This run uses the IHP SG13G2 PDK with a modified .lib file. The gates' delay, capacitance and power values were changed, so the results differ from those of the original IHP SG13G2. The other PDK files (.lef, .gds, wire RC) are unchanged.

$ cat src/rtl/fir_pkg.sv
// Shared types for the FIR sample feeder: sample word, FIFO entry and
// feeder state encoding.
package fir_pkg;

  typedef logic [31:0] sample_t;

  typedef enum logic [2:0] {
    IDLE  = 3'd0,
    PRIME = 3'd1,
    RUN   = 3'd2,
    DRAIN = 3'd3,
    DONE  = 3'd4
  } feeder_state_t;

  typedef struct packed {
    logic    last;
    sample_t data;
  } fifo_entry_t;

  localparam sample_t ZERO_SAMPLE = '0;

endpackage

$ cat src/rtl/fir_sample_fifo.sv
// Sample FIFO (data + end-of-stream flag) with array storage, pointer-based
// occupancy and a running count of last-marked entries still queued.
module fir_sample_fifo
  import fir_pkg::*;
#(
  parameter int DEPTH = 16
) (
  input  logic        clk,
  input  logic        rst_n,
  input  logic        push,
  input  fifo_entry_t push_entry,
  input  logic        pop,
  output sample_t     head_data,
  output logic        full,
  output logic        empty,
  output logic        has_last
);

  localparam int AW = $clog2(DEPTH);

  fifo_entry_t   mem [DEPTH];
  fifo_entry_t   head_entry;
  logic [AW-1:0] wr_ptr_reg;
  logic [AW-1:0] rd_ptr_reg;
  logic [AW:0]   count_reg;
  logic [AW:0]   last_cnt_reg;
  logic          do_push;
  logic          do_pop;
  logic          push_last;
  logic          pop_last;

  assign empty     = (count_reg == '0);
  assign full      = (count_reg == (AW+1)'(DEPTH));
  assign do_pop    = pop && !empty;
  // A full FIFO can still take a word when the head leaves in the same cycle.
  assign do_push   = push && (!full || do_pop);
  assign head_entry = mem[rd_ptr_reg];
  assign head_data = head_entry.data;
  assign push_last = do_push && push_entry.last;
  assign pop_last  = do_pop && head_entry.last;
  assign has_last  = (last_cnt_reg != '0);

  always_ff @(posedge clk) begin
    if (do_push) begin
      mem[wr_ptr_reg] <= push_entry;
    end
  end

  always_ff @(posedge clk or negedge rst_n) begin
    if (!rst_n) begin
      wr_ptr_reg   <= '0;
      rd_ptr_reg   <= '0;
      count_reg    <= '0;
      last_cnt_reg <= '0;
    end else begin
      if (do_push) begin
        wr_ptr_reg <= wr_ptr_reg + AW'(1);
      end
      if (do_pop) begin
        rd_ptr_reg <= rd_ptr_reg + AW'(1);
      end
      case ({do_push, do_pop})
        2'b10:   count_reg <= count_reg + (AW+1)'(1);
        2'b01:   count_reg <= count_reg - (AW+1)'(1);
        default: count_reg <= count_reg;
      endcase
      case ({push_last, pop_last})
        2'b10:   last_cnt_reg <= last_cnt_reg + (AW+1)'(1);
        2'b01:   last_cnt_reg <= last_cnt_reg - (AW+1)'(1);
        default: last_cnt_reg <= last_cnt_reg;
      endcase
    end
  end

endmodule

$ cat src/rtl/fir_sample_feeder.sv
// Feeds buffered float32 samples to the FIR on each request edge, primes it out
// of reset with the first sample, then signals stop and supplies flush zeros.
module fir_sample_feeder
  import fir_pkg::*;
#(
  parameter int DEPTH     = 16,
  parameter int FLUSH_LEN = 7,
  parameter int CNT_W     = 16
) (
  input  logic             clk,
  input  logic             rst_n,
  input  logic             wr_valid,
  input  logic [31:0]      wr_data,
  input  logic             wr_last,
  output logic             wr_ready,
  input  logic             start,
  input  logic             fir_next,
  output logic [31:0]      fir_in,
  output logic             fir_rst,
  output logic             fir_stop,
  output logic             busy,
  output logic             done,
  output logic             underrun,
  output logic [CNT_W-1:0] sent_cnt
);

  localparam int FW = (FLUSH_LEN > 1) ? $clog2(FLUSH_LEN) : 1;

  feeder_state_t    state_reg;
  feeder_state_t    state_next;
  logic             next_prev_reg;
  logic             alive_reg;
  logic             eos_seen_reg;
  logic [FW-1:0]    flush_cnt_reg;
  sample_t          fir_in_reg;
  logic             fir_rst_reg;
  logic             fir_stop_reg;
  logic             underrun_reg;
  logic [CNT_W-1:0] sent_cnt_reg;

  logic             req;
  logic             push;
  logic             pop;
  logic             full;
  logic             empty;
  logic             has_last;
  sample_t          head_data;
  fifo_entry_t      push_entry;
  logic             flush_last;

  assign req        = fir_next && !next_prev_reg;
  // Held low until the first clock after reset so the host never writes during reset.
  assign wr_ready   = alive_reg && !full;
  assign push       = wr_valid && wr_ready;
  assign push_entry = '{last: wr_last, data: wr_data};
  assign flush_last = (flush_cnt_reg == FW'(FLUSH_LEN - 1));

  fir_sample_fifo #(
    .DEPTH(DEPTH)
  ) u_fifo (
    .clk       (clk),
    .rst_n     (rst_n),
    .push      (push),
    .push_entry(push_entry),
    .pop       (pop),
    .head_data (head_data),
    .full      (full),
    .empty     (empty),
    .has_last  (has_last)
  );

  always_ff @(posedge clk or negedge rst_n) begin
    if (!rst_n) begin
      state_reg <= IDLE;
    end else begin
      state_reg <= state_next;
    end
  end

  always_comb begin
    state_next = state_reg;
    case (state_reg)
      IDLE: begin
        if (start) state_next = PRIME;
      end
      PRIME: begin
        if (!empty) state_next = RUN;
        else if (eos_seen_reg) state_next = DONE;
      end
      RUN: begin
        if (req && empty && eos_seen_reg) state_next = DRAIN;
      end
      DRAIN: begin
        if (req && flush_last) state_next = DONE;
      end
      DONE: begin
        if (start) state_next = PRIME;
      end
      default: state_next = IDLE;
    endcase
  end

  always_comb begin
    pop  = 1'b0;
    busy = 1'b0;
    done = 1'b0;
    case (state_reg)
      PRIME: begin
        busy = 1'b1;
        pop  = !empty;
      end
      RUN: begin
        busy = 1'b1;
        pop  = req && !empty;
      end
      DRAIN: busy = 1'b1;
      DONE:  done = 1'b1;
      default: ;
    endcase
  end

  always_ff @(posedge clk or negedge rst_n) begin
    if (!rst_n) begin
      next_prev_reg <= 1'b0;
      alive_reg     <= 1'b0;
      eos_seen_reg  <= 1'b0;
      flush_cnt_reg <= '0;
      fir_in_reg    <= ZERO_SAMPLE;
      fir_rst_reg   <= 1'b1;
      fir_stop_reg  <= 1'b0;
      underrun_reg  <= 1'b0;
      sent_cnt_reg  <= '0;
    end else begin
      next_prev_reg <= fir_next;
      alive_reg     <= 1'b1;
      if (push && wr_last) begin
        eos_seen_reg <= 1'b1;
      end
      case (state_reg)
        IDLE, DONE: begin
          if (start) begin
            // Keep end-of-stream only when a last-marked sample is still queued.
            eos_seen_reg <= has_last || (push && wr_last);
            fir_stop_reg <= 1'b0;
            fir_rst_reg  <= 1'b1;
            sent_cnt_reg <= '0;
            underrun_reg <= 1'b0;
          end
        end
        PRIME: begin
          if (!empty) begin
            fir_in_reg   <= head_data;
            fir_rst_reg  <= 1'b0;
            sent_cnt_reg <= CNT_W'(1);
          end
        end
        RUN: begin
          if (req) begin
            if (!empty) begin
              fir_in_reg <= head_data;
              if (sent_cnt_reg != '1) begin
                sent_cnt_reg <= sent_cnt_reg + CNT_W'(1);
              end
            end else if (!eos_seen_reg) begin
              fir_in_reg   <= ZERO_SAMPLE;
              underrun_reg <= 1'b1;
            end else begin
              fir_in_reg    <= ZERO_SAMPLE;
              fir_stop_reg  <= 1'b1;
              flush_cnt_reg <= '0;
            end
          end
        end
        DRAIN: begin
          if (req) begin
            fir_in_reg    <= ZERO_SAMPLE;
            flush_cnt_reg <= flush_cnt_reg + FW'(1);
          end
        end
        default: ;
      endcase
    end
  end

  assign fir_in   = fir_in_reg;
  assign fir_rst  = fir_rst_reg;
  assign fir_stop = fir_stop_reg;
  assign underrun = underrun_reg;
  assign sent_cnt = sent_cnt_reg;

endmodule
$ cat config.mk
export PLATFORM = ihp-sg13g2
export DESIGN_NAME = fir_sample_feeder
export DESIGN_NICKNAME = d
export VERILOG_FILES = /design/src/rtl/fir_pkg.sv /design/src/rtl/fir_sample_fifo.sv /design/src/rtl/fir_sample_feeder.sv
export SDC_FILE = /design/constraint.sdc
export NUM_CORES = 1
export LEC_CHECK = 0
export ABC_AREA = 0
export BUFFER_PORTS_ARGS = -buffer_cell sg13g2_buf_4
export CAP_MARGIN = 20
export CELL_PAD_IN_SITES_DETAIL_PLACEMENT = 1
export CELL_PAD_IN_SITES_GLOBAL_PLACEMENT = 1
export CORE_AREA = 18 18 287 357
export DETAILED_ROUTE_END_ITERATION = 12
export DIE_AREA = 0 0 305 375
export GPL_TIMING_DRIVEN = 0
export LIB_FILES = /design/modified/sg13g2_stdcell_typ_1p20V_25C.lib
export PLACE_DENSITY_LB_ADDON = 0.2
export SLEW_MARGIN = 5
export SYNTH_ARGS = -nofsm -noshare
export SYNTH_HDL_FRONTEND = slang
export SYNTH_SLANG_ARGS = --single-unit
$ cat constraint.sdc
create_clock -name clk -period 3.6 [get_ports clk]
set_clock_uncertainty 0.15 [all_clocks]
set_input_delay 0 -clock clk [delete_from_list [all_inputs] [get_ports clk]]
set_output_delay 0 -clock clk [all_outputs]
set_load 0.01 [all_outputs]
$ cat ihp-sg13g2_excerpts/config.mk
# Excerpt of ihp-sg13g2/config.mk
# The design's config.mk overrides what is set with ?=.
export DONT_USE_CELLS += \
sg13g2_lgcp_1 \
sg13g2_sighold \
sg13g2_slgcp_1 \
sg13g2_dfrbp_2
export MIN_ROUTING_LAYER    ?= Metal2
export MAX_ROUTING_LAYER    ?= Metal5
$ cat ihp-sg13g2_excerpts/tech.lef
# Excerpt of ihp-sg13g2/lef/sg13g2_tech.lef
LAYER Metal2
  TYPE ROUTING ;
  DIRECTION VERTICAL ;
  PITCH 0.48 ;
  WIDTH 0.20 ;
END Metal2
LAYER Metal3
  TYPE ROUTING ;
  DIRECTION HORIZONTAL ;
  PITCH 0.42 ;
  WIDTH 0.20 ;
END Metal3
LAYER Metal4
  TYPE ROUTING ;
  DIRECTION VERTICAL ;
  PITCH 0.48 ;
  WIDTH 0.20 ;
END Metal4
LAYER Metal5
  TYPE ROUTING ;
  DIRECTION HORIZONTAL ;
  PITCH 0.42 ;
  WIDTH 0.20 ;
END Metal5
# Excerpt of ihp-sg13g2/lef/sg13g2_stdcell.lef
SITE CoreSite
  CLASS CORE ;
  SIZE 0.48 BY 3.78 ;
END CoreSite
$ cat ihp-sg13g2_excerpts/setRC.tcl
# Excerpt of ihp-sg13g2/setRC.tcl
# Resistance in kohm and capacitance in pF, per um of wire. Final timing uses extracted values instead.
set_layer_rc -layer Metal2 -resistance 2.53519E-03 -capacitance 1.69121E-04
set_layer_rc -layer Metal3 -resistance 1.54329E-03 -capacitance 1.82832E-04
set_layer_rc -layer Metal4 -resistance 6.31424E-04 -capacitance 1.66454E-04
set_layer_rc -layer Metal5 -resistance 6.84051E-04 -capacitance 8.57431E-05
set_wire_rc -signal -resistance 2.07259E-03 -capacitance 1.73072E-04
set_wire_rc -clock -resistance 2.48603E-03 -capacitance 1.44812E-04
$ cat ihp-sg13g2_excerpts/modified/cells.lib
/* modified .lib (not the original values) */
/* An excerpt, not the whole library; the values are the modified ones that the flow read. It holds,
   for a selection of cell families, the type with the most total area after synthesis (run 1). It
   also covers part of the worst setup path after layout (run 1). Delay tables are given for some
   arcs of that path, cut to the rows and columns near its slews and loads. Of an arc's conditions,
   only those that set its delay on the path are kept. Further tables are examples, with their first
   few index points only. Other cells, attributes and tables are omitted. */
/* /design/modified/sg13g2_stdcell_typ_1p20V_25C.lib (modified) */
library (sg13g2_stdcell_typ_1p20V_25C) {
  delay_model : table_lookup;
  capacitive_load_unit (1,pf);
  leakage_power_unit : "1pW";
  time_unit : "1ns";
  voltage_unit : "1V";
  nom_voltage : 1.2;
  power_lut_template (POWER_7x7ds1) {
    variable_1 : input_transition_time;
    variable_2 : total_output_net_capacitance;
  }
  lu_table_template (TIMING_DELAY_7x7ds1) {
    variable_1 : input_net_transition;
    variable_2 : total_output_net_capacitance;
  }
  power_lut_template (passive_POWER_7x1ds1) {
    variable_1 : input_transition_time;
  }
  cell (sg13g2_a21o_1) {
    area : 12.7008;
    cell_leakage_power : 411.57;
    pin (X) {
      direction : "output";
      function : "((A1*A2)+B1)";
      max_capacitance : 0.3;
      timing () {
        related_pin : "B1";
        timing_sense : positive_unate;
        timing_type : combinational;
        when : "(A1 * !A2)";
        cell_fall (TIMING_DELAY_7x7ds1) {
          index_1 ("0.0186, 0.0966");
          index_2 ("0.001, 0.0234");
          values ( \
            "0.0982528, 0.168681", \
            "0.13358, 0.204413" \
          );
        }
      }
    }
    pin (A1) {
      direction : "input";
      capacitance : 0.00361438;
      rise_capacitance : 0.00360427;
      fall_capacitance : 0.0036245;
    }
    pin (A2) {
      direction : "input";
      capacitance : 0.00373376;
      rise_capacitance : 0.00379235;
      fall_capacitance : 0.00367516;
    }
    pin (B1) {
      direction : "input";
      capacitance : 0.00350007;
      rise_capacitance : 0.00358563;
      fall_capacitance : 0.00341452;
    }
  }
  cell (sg13g2_and2_1) {
    area : 9.072;
    cell_leakage_power : 233.937;
    pin (X) {
      direction : "output";
      function : "(A*B)";
      max_capacitance : 0.3;
      timing () {
        related_pin : "B";
        timing_sense : positive_unate;
        timing_type : combinational;
        cell_fall (TIMING_DELAY_7x7ds1) {
          index_1 ("0.0186, 0.0966");
          index_2 ("0.001, 0.0234");
          values ( \
            "0.0940105, 0.180486", \
            "0.14897, 0.237176" \
          );
        }
      }
    }
    pin (A) {
      direction : "input";
      capacitance : 0.00300022;
      rise_capacitance : 0.00300236;
      fall_capacitance : 0.00299807;
    }
    pin (B) {
      direction : "input";
      capacitance : 0.00299262;
      rise_capacitance : 0.00305561;
      fall_capacitance : 0.00292963;
    }
  }
  cell (sg13g2_buf_1) {
    area : 7.2576;
    pin (X) {
      direction : "output";
      function : "A";
      max_capacitance : 0.3;
      timing () {
        related_pin : "A";
        timing_sense : positive_unate;
        timing_type : combinational;
        cell_rise (TIMING_DELAY_7x7ds1) {
          index_1 ("0.0186, 0.0966");
          index_2 ("0.0648, 0.108, 0.18, 0.3");
          values ( \
            "0.24236, 0.368517, 0.578779, 0.928902", \
            "0.277925, 0.404275, 0.614435, 0.964898" \
          );
        }
      }
    }
    pin (A) {
      direction : "input";
      capacitance : 0.00224076;
      rise_capacitance : 0.0022698;
      fall_capacitance : 0.00221171;
    }
  }
  cell (sg13g2_buf_8) {
    area : 23.5872;
    cell_leakage_power : 886.643;
    pin (X) {
      direction : "output";
      function : "A";
      max_capacitance : 2.4;
      internal_power () {
        related_pin : "A";
        rise_power (POWER_7x7ds1) {
          index_1 ("0.0186, 0.0966");
          index_2 ("0.001, 0.1872");
          values ( \
            "0.0236198, 0.0263212", \
            "0.0231546, 0.0250238" \
          );
        }
      }
    }
    pin (A) {
      direction : "input";
      capacitance : 0.00848012;
      rise_capacitance : 0.00862176;
      fall_capacitance : 0.00833849;
    }
  }
  cell (sg13g2_dfrbpq_1) {
    area : 48.9888;
    cell_leakage_power : 673.881;
    pin (Q) {
      direction : "output";
      function : "IQ";
      max_capacitance : 0.3;
      timing () {
        related_pin : "CLK";
        timing_sense : non_unate;
        timing_type : rising_edge;
        cell_rise (TIMING_DELAY_7x7ds1) {
          index_1 ("0.0186, 0.0966");
          index_2 ("0.001, 0.0234, 0.039");
          values ( \
            "0.242284, 0.343412, 0.410552", \
            "0.300519, 0.402538, 0.469858" \
          );
        }
      }
    }
    pin (CLK) {
      direction : "input";
      capacitance : 0.00285277;
      rise_capacitance : 0.00305843;
      fall_capacitance : 0.00261283;
      internal_power () {
        rise_power (passive_POWER_7x1ds1) {
          index_1 ("0.0186, 0.0966, 0.174");
          values ( \
            "0.00563387, 0.00543685, 0.00545032" \
          );
        }
      }
    }
    pin (D) {
      direction : "input";
      capacitance : 0.00146221;
      rise_capacitance : 0.00145182;
      fall_capacitance : 0.00147261;
    }
    pin (RESET_B) {
      direction : "input";
      capacitance : 0.00523926;
      rise_capacitance : 0.00524949;
      fall_capacitance : 0.00523073;
    }
    ff (IQ,IQN) {
      clear : "RESET_B'";
      clocked_on : "CLK";
      next_state : "D";
    }
  }
  cell (sg13g2_inv_1) {
    area : 5.4432;
    cell_leakage_power : 97.655;
    pin (Y) {
      direction : "output";
      function : "!(A)";
      max_capacitance : 0.3;
      timing () {
        related_pin : "A";
        timing_sense : negative_unate;
        timing_type : combinational;
        cell_rise (TIMING_DELAY_7x7ds1) {
          index_1 ("0.0186, 0.0966");
          index_2 ("0.001, 0.0234, 0.039");
          values ( \
            "0.0189195, 0.0781051, 0.117886", \
            "0.0366467, 0.117189, 0.158555" \
          );
        }
      }
    }
    pin (A) {
      direction : "input";
      capacitance : 0.0028101;
      rise_capacitance : 0.00286082;
      fall_capacitance : 0.0027594;
    }
  }
  cell (sg13g2_mux2_1) {
    area : 18.144;
    cell_leakage_power : 512.385;
    pin (X) {
      direction : "output";
      function : "(!S*A0)+(S*A1)";
      max_capacitance : 0.3;
      internal_power () {
        related_pin : "S";
        rise_power (POWER_7x7ds1) {
          index_1 ("0.0186, 0.0966");
          index_2 ("0.001, 0.0234");
          values ( \
            "0.00635374, 0.00662016", \
            "0.0062898, 0.00654271" \
          );
        }
      }
    }
    pin (A0) {
      direction : "input";
      capacitance : 0.00394838;
      rise_capacitance : 0.00400867;
      fall_capacitance : 0.00388807;
    }
    pin (A1) {
      direction : "input";
      capacitance : 0.00409615;
      rise_capacitance : 0.0041562;
      fall_capacitance : 0.00403609;
    }
    pin (S) {
      direction : "input";
      capacitance : 0.00717144;
      rise_capacitance : 0.00723716;
      fall_capacitance : 0.00710572;
    }
  }
  cell (sg13g2_mux4_1) {
    area : 38.1024;
    pin (X) {
      direction : "output";
      function : "(A0*(!S0*!S1))+(A1*(S0*!S1))+(A2*(!S0*S1))+(A3*(S0*S1))";
      max_capacitance : 0.3;
      timing () {
        related_pin : "A1";
        timing_sense : positive_unate;
        timing_type : combinational;
        cell_fall (TIMING_DELAY_7x7ds1) {
          index_1 ("0.0966, 0.174, 0.3294");
          index_2 ("0.001, 0.0234");
          values ( \
            "0.282734, 0.399753", \
            "0.318537, 0.436417", \
            "0.377256, 0.498445" \
          );
        }
      }
    }
    pin (A0) {
      direction : "input";
      capacitance : 0.00395101;
      rise_capacitance : 0.00401275;
      fall_capacitance : 0.00388927;
    }
    pin (A1) {
      direction : "input";
      capacitance : 0.00391883;
      rise_capacitance : 0.00397678;
      fall_capacitance : 0.00386089;
    }
    pin (A2) {
      direction : "input";
      capacitance : 0.00394909;
      rise_capacitance : 0.00400838;
      fall_capacitance : 0.00388981;
    }
    pin (A3) {
      direction : "input";
      capacitance : 0.00403679;
      rise_capacitance : 0.00409441;
      fall_capacitance : 0.00397915;
    }
    pin (S0) {
      direction : "input";
      capacitance : 0.0117133;
      rise_capacitance : 0.0139595;
      fall_capacitance : 0.009467;
    }
    pin (S1) {
      direction : "input";
      capacitance : 0.00712563;
      rise_capacitance : 0.00720409;
      fall_capacitance : 0.00704718;
    }
  }
  cell (sg13g2_nand2_1) {
    area : 7.2576;
    cell_leakage_power : 131.618;
    pin (Y) {
      direction : "output";
      function : "!(A*B)";
      max_capacitance : 0.3;
      timing () {
        related_pin : "A";
        timing_sense : negative_unate;
        timing_type : combinational;
        cell_rise (TIMING_DELAY_7x7ds1) {
          index_1 ("0.0186, 0.0966, 0.174");
          index_2 ("0.001, 0.0234, 0.039");
          values ( \
            "0.0218093, 0.0833859, 0.124892", \
            "0.0419574, 0.124332, 0.167319", \
            "0.0520121, 0.156776, 0.204897" \
          );
        }
      }
    }
    pin (A) {
      direction : "input";
      capacitance : 0.00317452;
      rise_capacitance : 0.0032204;
      fall_capacitance : 0.00312864;
    }
    pin (B) {
      direction : "input";
      capacitance : 0.00327593;
      rise_capacitance : 0.00340563;
      fall_capacitance : 0.00314622;
    }
  }
  cell (sg13g2_nor2_1) {
    area : 7.2576;
    cell_leakage_power : 116.093;
    pin (Y) {
      direction : "output";
      function : "!(A+B)";
      max_capacitance : 0.3;
      timing () {
        related_pin : "A";
        timing_sense : negative_unate;
        timing_type : combinational;
        cell_rise (TIMING_DELAY_7x7ds1) {
          index_1 ("0.0186, 0.0966");
          index_2 ("0.001, 0.0234");
          values ( \
            "0.0356557, 0.146979", \
            "0.055769, 0.173434" \
          );
        }
      }
    }
    pin (A) {
      direction : "input";
      capacitance : 0.00377044;
      rise_capacitance : 0.0037351;
      fall_capacitance : 0.00380578;
    }
    pin (B) {
      direction : "input";
      capacitance : 0.00361963;
      rise_capacitance : 0.00371103;
      fall_capacitance : 0.00352822;
    }
  }
  cell (sg13g2_o21ai_1) {
    area : 9.072;
    cell_leakage_power : 159.566;
    pin (Y) {
      direction : "output";
      function : "!((A1+A2)*B1)";
      max_capacitance : 0.3;
      timing () {
        related_pin : "A1";
        timing_sense : negative_unate;
        timing_type : combinational;
        cell_rise (TIMING_DELAY_7x7ds1) {
          index_1 ("0.0186, 0.0966, 0.174");
          index_2 ("0.001, 0.0234");
          values ( \
            "0.101599, 0.339913", \
            "0.144929, 0.389169", \
            "0.173104, 0.431323" \
          );
        }
      }
    }
    pin (A1) {
      direction : "input";
      capacitance : 0.00364127;
      rise_capacitance : 0.00374131;
      fall_capacitance : 0.00354123;
    }
    pin (A2) {
      direction : "input";
      capacitance : 0.00360785;
      rise_capacitance : 0.00380974;
      fall_capacitance : 0.00340595;
    }
    pin (B1) {
      direction : "input";
      capacitance : 0.0034664;
      rise_capacitance : 0.00356359;
      fall_capacitance : 0.00336921;
    }
  }
  cell (sg13g2_or3_1) {
    area : 12.7008;
    cell_leakage_power : 213.365;
    pin (X) {
      direction : "output";
      function : "(A+B+C)";
      max_capacitance : 0.3;
      timing () {
        related_pin : "A";
        timing_sense : positive_unate;
        timing_type : combinational;
        cell_rise (TIMING_DELAY_7x7ds1) {
          index_1 ("0.0186, 0.0966, 0.174");
          index_2 ("0.001, 0.0234");
          values ( \
            "0.0677842, 0.138807", \
            "0.110714, 0.182151", \
            "0.139901, 0.212484" \
          );
        }
      }
    }
    pin (A) {
      direction : "input";
      capacitance : 0.00324279;
      rise_capacitance : 0.00325601;
      fall_capacitance : 0.00322958;
    }
    pin (B) {
      direction : "input";
      capacitance : 0.00315954;
      rise_capacitance : 0.00320547;
      fall_capacitance : 0.0031136;
    }
    pin (C) {
      direction : "input";
      capacitance : 0.00300385;
      rise_capacitance : 0.00312424;
      fall_capacitance : 0.00288347;
    }
  }
  cell (sg13g2_tiehi) {
    area : 7.2576;
    cell_leakage_power : 88.2605;
    pin (L_HI) {
      direction : "output";
      function : "1";
    }
  }
  cell (sg13g2_xnor2_1) {
    area : 14.5152;
    cell_leakage_power : 247.354;
    pin (Y) {
      direction : "output";
      function : "!(A^B)";
      max_capacitance : 0.3;
      timing () {
        related_pin : "A";
        timing_sense : non_unate;
        timing_type : combinational;
        cell_rise (TIMING_DELAY_7x7ds1) {
          index_1 ("0.0186, 0.0966, 0.174");
          index_2 ("0.001, 0.0234, 0.039");
          values ( \
            "0.0516763, 0.177094, 0.26253", \
            "0.0778409, 0.207654, 0.293435", \
            "0.0940948, 0.234049, 0.320571" \
          );
        }
      }
    }
    pin (A) {
      direction : "input";
      capacitance : 0.00635262;
      rise_capacitance : 0.00639013;
      fall_capacitance : 0.00631512;
    }
    pin (B) {
      direction : "input";
      capacitance : 0.00574979;
      rise_capacitance : 0.00577386;
      fall_capacitance : 0.00572572;
    }
  }
}
The following results are with the modified .lib, not the original.
The excerpt's cells in the synthesized netlist (run 1) --
Cells by type:
- dfrbpq_1 | number 606, area of all instances 29687.2 um^2
- mux2_1 | number 542, area of all instances 9834.0 um^2
- mux4_1 | number 160, area of all instances 6096.4 um^2
- buf_8 | number 39, area of all instances 919.9 um^2
- buf_1 | number 96, area of all instances 696.7 um^2
- a21o_1 | number 39, area of all instances 495.3 um^2
- and2_1 | number 41, area of all instances 372.0 um^2
- xnor2_1 | number 18, area of all instances 261.3 um^2
- nor2_1 | number 33, area of all instances 239.5 um^2
- nand2_1 | number 30, area of all instances 217.7 um^2
- o21ai_1 | number 23, area of all instances 208.7 um^2
- inv_1 | number 16, area of all instances 87.1 um^2
- or3_1 | number 3, area of all instances 38.1 um^2
- tiehi | number 1, area of all instances 7.3 um^2
- types not in the excerpt (22) | number 199, area of all instances 2721.4 um^2
- all cells | number 1846, area of all instances 51882.6 um^2

Slew, load and delay along the final worst setup path (run 1) --
Extracted parasitics: loads include the wires, and delays are computed at the effective capacitance, not at the whole load.
Launch: path type flip-flop to flip-flop, launch clock arrival 0.3476 ns
Arc by arc:
- dfrbpq_1 | pins CLK -> Q, edges rise -> rise, wire delay to the input 0.0000 ns, input slew 0.0251 ns, fanout 1, output load 0.0032 pF, cell delay 0.2571 ns, arrival at the output 0.6047 ns
- buf_2 | pins A -> X, edges rise -> rise, wire delay to the input 0.0000 ns, input slew 0.0388 ns, fanout 4, output load 0.0254 pF, cell delay 0.1081 ns, arrival at the output 0.7128 ns
- buf_4 | pins A -> X, edges rise -> rise, wire delay to the input 0.0004 ns, input slew 0.0646 ns, fanout 3, output load 0.0408 pF, cell delay 0.1343 ns, arrival at the output 0.8475 ns
- buf_1 | pins A -> X, edges rise -> rise, wire delay to the input 0.0003 ns, input slew 0.0592 ns, fanout 8, output load 0.0765 pF, cell delay 0.2934 ns, arrival at the output 1.1412 ns
- buf_4 | pins A -> X, edges rise -> rise, wire delay to the input 0.0029 ns, input slew 0.3305 ns, fanout 3, output load 0.0610 pF, cell delay 0.2512 ns, arrival at the output 1.3954 ns
- buf_1 | pins A -> X, edges rise -> rise, wire delay to the input 0.0016 ns, input slew 0.0891 ns, fanout 8, output load 0.1811 pF, cell delay 0.6114 ns, arrival at the output 2.0084 ns
- mux4_1 | pins S0 -> X, edges rise -> fall, wire delay to the input 0.0025 ns, input slew 0.7714 ns, fanout 1, output load 0.0074 pF, cell delay 0.5768 ns, arrival at the output 2.5876 ns
- mux4_1 | pins A1 -> X, edges fall -> fall, wire delay to the input 0.0001 ns, input slew 0.0981 ns, fanout 1, output load 0.0092 pF, cell delay 0.3262 ns, arrival at the output 2.9140 ns
- and2_1 | pins B -> X, edges fall -> fall, wire delay to the input 0.0002 ns, input slew 0.0916 ns, fanout 1, output load 0.0170 pF, cell delay 0.2080 ns, arrival at the output 3.1221 ns
- a21o_1 | pins B1 -> X, edges fall -> fall, wire delay to the input 0.0006 ns, input slew 0.0957 ns, fanout 1, output load 0.0025 pF, cell delay 0.1380 ns, arrival at the output 3.2607 ns
End of the path: data arrival time 3.2607 ns, required time 3.6197 ns, setup slack 0.3590 ns

The following results are with the modified .lib, not the original.
==> summary.txt, run 1 <==
Hold path
  • Path type of the worst min-delay path: primary input to register
  • Hold Path Stages: 4
  • Terminating pin of the worst hold path: u_fifo.wr_ptr_reg[1]
  • HP Start: wr_valid

STA
  • Max Freq: 309 MHz
  • Post-route clock period utilization: between 90% and 100%
  • Number of hold violations in the final report: 0
  • Period minus WS final: 3.24 ns
  • Number of failing setup endpoints in the final timing report: 0
  • Final max-slew violation count: 0
  • Final total negative setup slack: 0 ns
  • Setup repair after global routing missed its margin: false
  • Worst-case setup margin in the final layout: 0.359 ns
  • Transition time of the tightest slew-check pin: 0.773 ns
  • Number of max-fanout violations in the final report: 1
  • Rel. slew slack: between 60% and 70%

Floorplanning
  • Total Die Area: 114000 sq um
  • Core area: 90300 sq um
  • Tap cell instance count: 0
  • Die outline width: 305 um
  • Y dimension of the die: around 380 um
  • Std-Cell Rows: 89
  • Total I/O pin count: 92
  • Effective utilization at floorplan: a little under three fifths

Drt
  • Drt first-iter violations: 844
  • Post-DRT Antenna Nets: 0
  • Drt pass-1 iters: 4
  • Routed via count divided by cell count: 6.46
  • Final wirelength: roughly 110000 um
  • Total Metal3 wirelength after detailed routing: 47000 um
  • Routed length per instance: 42.1 um
  • Routed Metal4 length: 2180 um
  • Count of unresolved DRC violations after routing: 0
  • Via count: 17555
  • Wire length on Metal2: approximately 65000 um

Place
  • Pre-CTS worst setup slack: about 0.39 ns
  • GP Congestion: 0.467
  • Count of port buffers added during placement: 58
  • DP HPWL: about 84000 um
  • Dpl cells: between 2000 and 3000
  • Area post-placement: 57600 sq um

Synthesis
  • Leading cell type by number of instances after synthesis: sg13g2_dfrbpq_1
  • Cell type with the largest total area after synthesis: sg13g2_dfrbpq_1
  • Number of distinct library cells after synthesis: 36
  • Yosys warning count: 1
  • Area fraction in and, or, nand and nor cells after synthesis: 3.41%
  • Post-synthesis mux area share: 30.7%
  • Top cells by instance count after synthesis: sg13g2_dfrbpq_1 (606), sg13g2_mux2_1 (542), sg13g2_mux4_1 (160)
  • Post-Synthesis Cell Area: 51900 sq um
  • Area share of the leading cell type in the synthesized netlist: 57.2%
  • Proportion of synthesized chip area in sequential cells: between 50% and 60%
  • Xor/xnor cell area share of the yosys netlist: 0.560%
  • Gate count of the mapped netlist: 1846
  • Post-synthesis register bit count: ~610
  • Syn avg cell area: 28.1 sq um
  • Top cells by area, synth: sg13g2_dfrbpq_1 (57%), sg13g2_mux2_1 (19%), sg13g2_mux4_1 (12%)
  • Compound-gate portion of the synthesized area: 1.84%
  • Dominant combinational cell family by area after synthesis: multiplexers
  • Synth Flop Type: sg13g2_dfrbpq_1

Clocking
  • Clock net sink count: 606
  • Number of buffers between clock root and the deepest sink: 3
  • Root buffer cell: sg13g2_buf_16
  • Clk pin slew, worst setup/hold paths: 0.03 ns
  • H-Tree Level Count: 4
  • TritonCTS clock tree: done
  • Insertion delay of the later-clocked pin in the worst-skew pair: 0.35 ns
  • Number of buffers inserted during clock tree synthesis: 93
  • Number of resized instances in the post-cts repair step: 0

Setup path
  • Worst Path Max Fanout: 8
  • Setup crit end kind: register
  • Kind of launch point of the worst setup path: register
  • Endpoint of the worst-slack reg-to-reg timing path: fir_in[21]
  • R2R Setup Slk: between 0.3 and 0.4 ns
  • Worst r2r path cells: 9
  • Arrival time reported for the critical path endpoint: 3.26 ns
  • Critical path required time: 3.62 ns
  • Crit path kind: register to register
  • Reg2reg start: u_fifo.rd_ptr_reg[0]

Run status
  • Status: finished, violations left
  • Violations in the final reports: max-fanout violations

Power
  • Post-layout power: 18.9 mW
  • Leakage: 3020 nW
  • Power density over cell area: 301 nW/um^2
  • Worst vdd ir: between 7 and 8 mV

Final layout
  • Area of the multi-input gates: 18900 sq um
  • Ant diodes: 0
  • Filler cell count in the final layout: ~4600
  • Max reg flops: 528
  • Non-filler cells, final: 2716
  • Final nets: 2751
  • Area growth syn-to-layout: 20.8%
  • FF/Latch Area: 29700 sq um
  • Share of post-route cells with drive strength above 1: 10.8%
  • Finished layout cell area: 62600 sq um

Global routing
  • Antenna violations before repair: 0
  • Grt total ovfl: 0
  • Pin count of the biggest net entering global routing: 17
  • Global-route wire length before repair: 166000 um
  • Vias in the first global route: between 15000 and 20000
  • Total GRT Usage: approximately an eighth

Run
  • Max-Cap Viols: 0
## metal layers
| metal | track usage, % | vias up | part of all wire, % |
|---|---|---|---|
| Metal1 | - | 8574 | - |
| Metal2 | 34.0 | 8697 | 57 |
| Metal3 | 19.1 | 282 | 41 |
| Metal4 | 0.236 | 2 | 1.9 |
| Metal5 | 0 | - | 0.035 |
## placed cells by master, fill, tap and decap left out, types with 3 or more instances in the layout
master                netlist  final
sg13g2_nor2b_1             10     10
sg13g2_nor2_1              33     33
sg13g2_or3_1                3      3
sg13g2_nand4_1             10     10
sg13g2_buf_4               33     91
sg13g2_nand3b_1             6      6
sg13g2_a22oi_1              5      5
sg13g2_a21o_1              39     39
sg13g2_or2_1                3      3
sg13g2_nor3_1              12     12
sg13g2_nand2_1             30     30
sg13g2_buf_8               39     39
sg13g2_buf_1               96    245
sg13g2_nand2b_1             8      8
sg13g2_o21ai_1             23     23
sg13g2_nand3_1             19     19
sg13g2_and2_1              41     41
sg13g2_nor2_2               4      4
sg13g2_buf_16              16    113
sg13g2_buf_2               36     36
sg13g2_dfrbpq_1           606    606
sg13g2_dlygate4sd3_1        0     37
sg13g2_a21oi_1             20     20
sg13g2_nor4_2               3      3
sg13g2_mux4_1             160    160
sg13g2_tiehi                1    529
sg13g2_xnor2_1             18     18
sg13g2_mux2_1             542    542
sg13g2_inv_1               16     16
sg13g2_nor4_1               3      3
## critical path: stages (launching register included)
cell             delay (ns)
sg13g2_dfrbpq_1        0.26
sg13g2_buf_2           0.11
sg13g2_buf_4           0.13
sg13g2_buf_1           0.29
sg13g2_buf_4           0.25
sg13g2_buf_1           0.61
sg13g2_mux4_1          0.58
sg13g2_mux4_1          0.33
sg13g2_and2_1          0.21
sg13g2_a21o_1          0.14
## logic make-up after synthesis
family                    after synthesis
muxes                                 702
DFF                                   606
buffers and inverters                 237
and+or+nand+nor                       192
AOI/OAI and AO/OA                      88
xor gates and xnor gates               20
other                                   1
## how the worst max path moves through the flow
stage / startpoint / to / slack (ns) / cells after the start
2_1_floorplan: u_fifo.count_reg[0] / u_fifo.mem[0][32] / 1.63 / 11
3_3_place_gp: u_fifo.rd_ptr_reg[1] / fir_in[30] / 1.26 / 6
3_5_place_dp: u_fifo.rd_ptr_reg[0] / fir_in[18] / 0.39 / 9
4_1_cts: u_fifo.rd_ptr_reg[0] / fir_in[21] / 0.33 / 9
5_1_grt: u_fifo.rd_ptr_reg[0] / fir_in[21] / 0.23 / 9
6_report: u_fifo.rd_ptr_reg[0] / fir_in[21] / 0.36 / 9
## repair_timing
item,in CTS,in global routing
endpoints found under the hold margin,237,0
endpoints found under the setup margin,0,0
hold buffers,37,0
setup buffers,0,0
## power by group
part           internal (mW)  switching, mW
clock                   2.50           2.08
sequential              6.65           1.22
combinational           3.10           3.32
total                   12.3           6.62
## area by class of cell
type / count / share of cell area (%)
tie cells: 529 / 6.13
multi-input cells: 1002 / 30.2
inverters: 17 / 0.151
clock buffers: 97 / 7.02
clock inverters: 1 / 0.0116
flip-flops and latches: 606 / 47.4
plain buffers: 220 / 5.02
repair buffers: 244 / 4.03
## metrics by stage
stage,utilization (%),hold slack [ns]
6_report,69.4,0.196
5_1_grt,69.4,0.169
4_1_cts,69.4,0.136
3_5_place_dp,63.9,-0.0130
3_3_place_gp,62.7,-0.0157
2_1_floorplan,-,-0.100
(Power assumes the default switching activity.)
==> inputs of run 2 (changes only) <==
==> constraint.sdc (replaced) <==
create_clock -name clk -period 3.6 [get_ports clk]
set_clock_uncertainty 0.15 [all_clocks]
set_input_delay 0.18 -clock clk [delete_from_list [all_inputs] [get_ports clk]]
set_output_delay 0.18 -clock clk [all_outputs]
set_load 0.01 [all_outputs]
The following results are with the modified .lib, not the original.
==> run 2 against run 1 <==
  * The run still ends with max-fanout violations unresolved
  * Die area is the same
  * Setup slack gained 0.0051 ns
  * Register-to-register slack about the same
  * Critical endpoint is now fir_in[13]
  * Sequential share of layout area increased by 0.44 points
  * Largest power group unchanged
  * Critical path depth is the same
==> summary.txt, run 2 (synthesized netlist as in run 1, its figures left out) <==
Setup path
  • Worst Path Max Fanout: 8
  • Critical path required time: around 3.6 ns
  • Kind of launch point of the worst setup path: register
  • Slowest cell on crit path: sg13g2_buf_1
  • Worst path top cell family by delay: buffers and inverters
  • Sum of buffers and inverters on the critical path: 5
  • Cell-by-cell trace of the critical path: buf_2 -> buf_4 -> buf_1 -> buf_4 -> buf_1 -> mux4_1 -> mux4_1 -> and2_1 -> a21o_1
  • Crit path kind: register to register
  • Arrival time reported for the critical path endpoint: between 3 and 4 ns
  • Setup crit end kind: register
  • Maximum cell stage delay along the critical path: 0.60 ns

Clocking
  • Clk pin slew, worst setup/hold paths: 0.03 ns
  • Insertion delay of the later-clocked pin in the worst-skew pair: between 0.3 and 0.4 ns
  • TritonCTS clock tree: done
  • Number of resized instances in the post-cts repair step: 0
  • Clock net sink count: 606
  • Root buffer cell: sg13g2_buf_16
  • Count of hold-fix buffers inserted at cts: 2
  • Number of buffers inserted during clock tree synthesis: 93
  • Number of post-CTS setup repair buffers: 0
  • Number of buffers between clock root and the deepest sink: 3
  • H-Tree Level Count: 4

Drt
  • Final wirelength: roughly 110000 um
  • Routed length per instance: around 43 um
  • Drt first-iter violations: 843
  • Post-DRT Antenna Nets: 0
  • Drt pass-1 iters: 5
  • Via count: roughly 17000
  • Routed via count divided by cell count: 6.49
  • Count of unresolved DRC violations after routing: 0

Global routing
  • Global-route wire length before repair: 165000 um
  • Antenna violations before repair: 0
  • Vias in the first global route: 18804
  • Pin count of the biggest net entering global routing: 17
  • Grt total ovfl: 0
  • Total GRT Usage: 12.9%

Run status
  • Status: finished, violations left
  • Violations in the final reports: max-fanout violations

Power
  • Leakage: between 3000 and 4000 nW
  • Worst vdd ir: 7.14 mV
  • Power density over cell area: a little over 300 nW/um^2

Floorplanning
  • Effective utilization at floorplan: 57.5%
  • Y dimension of the die: 375 um
  • Total I/O pin count: between 90 and 100
  • Die outline width: slightly above 300 um
  • Std-Cell Rows: 89
  • Tap cell instance count: 0
  • Total Die Area: between 100000 and 150000 sq um
  • Core area: 90300 sq um

Place
  • Count of port buffers added during placement: 58
  • GP Congestion: 0.467
  • DP HPWL: 83600 um
  • Area post-placement: between 50000 and 60000 sq um
  • Pre-CTS worst setup slack: 0.391 ns

STA
  • Setup repair after global routing missed its margin: false
  • Final total negative setup slack: 0 ns
  • Period minus WS final: 3.24 ns
  • Final max-slew violation count: 0
  • Post-route clock period utilization: 89.9%
  • Worst hold-check slack: 0.0829 ns
  • Number of failing setup endpoints in the final timing report: 0
  • Transition time of the tightest slew-check pin: just under 0.8 ns
  • Worst-case setup margin in the final layout: 0.364 ns
  • Number of max-fanout violations in the final report: 1
  • Rel. slew slack: between 60% and 70%
  • Max Freq: 309 MHz
  • Number of hold violations in the final report: 0

Final layout
  • Area growth syn-to-layout: 19.7%
  • Ant diodes: 0
  • Finished layout cell area: between 60000 and 70000 sq um
  • Max reg flops: 528
  • Leading cell types in the layout, fill and taps excluded: sg13g2_dfrbpq_1 (606), sg13g2_mux2_1 (542), sg13g2_tiehi (529)
  • Final nets: 2716
  • Filler cell count in the final layout: 4590
  • Most common cell after layout, fill and taps aside: sg13g2_dfrbpq_1
  • Share of post-route cells with drive strength above 1: 10.9%

Hold path
  • Path type of the worst min-delay path: primary input to register

Run
  • Max-Cap Viols: 0
[run 2: cell types whose count changed in the layout (fill, tap and decap cells not counted), sizes merged]
cell | previous run | this run
dlygate4sd3 | 37 | 2
[run 2: final timing paths]
check	start	end	slack, ns	cells after the start
worst max-delay path	u_fifo.rd_ptr_reg[0]	fir_in[13]	0.36	9
worst min-delay path	wr_last	u_fifo.last_cnt_reg[2]	0.08	4
worst max register to register	u_fifo.rd_ptr_reg[0]	fir_in[13]	0.36	9
worst min register to register	u_fifo.last_cnt_reg[4]	u_fifo.last_cnt_reg[4]	0.26	1
max in group asynchronous	rst_n	eos_seen_reg	2.21	5
min in group asynchronous	rst_n	fir_in[31]	0.39	2
[run 2: report_power, final]
group	total, mW	internal (mW)	switching [mW]
Sequential	7.87	6.65	1.22
Combinational	6.42	3.09	3.32
Clock	4.58	2.50	2.08
[run 2: metal layers]
| layer | vias up | track usage, % | wire length, um |
|---|---|---|---|
| Metal1 | 8509 | - | - |
| Metal5 | - | 0 | 0 |
| Metal4 | 0 | 0.159 | 2040 |
| Metal2 | 8624 | 33.9 | 65100 |
| Metal3 | 264 | 19.1 | 46900 |
[run 2: per-stage QoR]
step | instances | utilization (%) | power [mW]
after floorplan | 2374 | - | 12.0
after global placement | 2432 | 62.7 | 13.5
after detailed placement | 2581 | 63.9 | 14.2
after CTS | 2681 | 68.8 | 18.8
after global routing | 2681 | 68.8 | 19.7
final | 2681 | 68.8 | 18.9
[run 2: final cells by class]
type	instances	area, sq um	share of cell area [%]
Clock buffer	97	4400	7.09
Timing Repair Buffer	209	1960	3.15
Buffer	220	3150	5.07
Inverter	17	94.3	0.152
Sequential cell	606	29700	47.8
Clock inverter	1	7.26	0.0117
Tie cell	529	3840	6.18
Multi-Input combinational cell	1002	18900	30.5
[run 2: tightest hold or removal path: cells and delay by family]
family / cells / cell delay, ns
multiplexers: 1 / 0.16
XOR/XNOR: 1 / 0.06
AND/OR/NAND/NOR: 1 / 0.06
buffers and inverters: 1 / 0.07
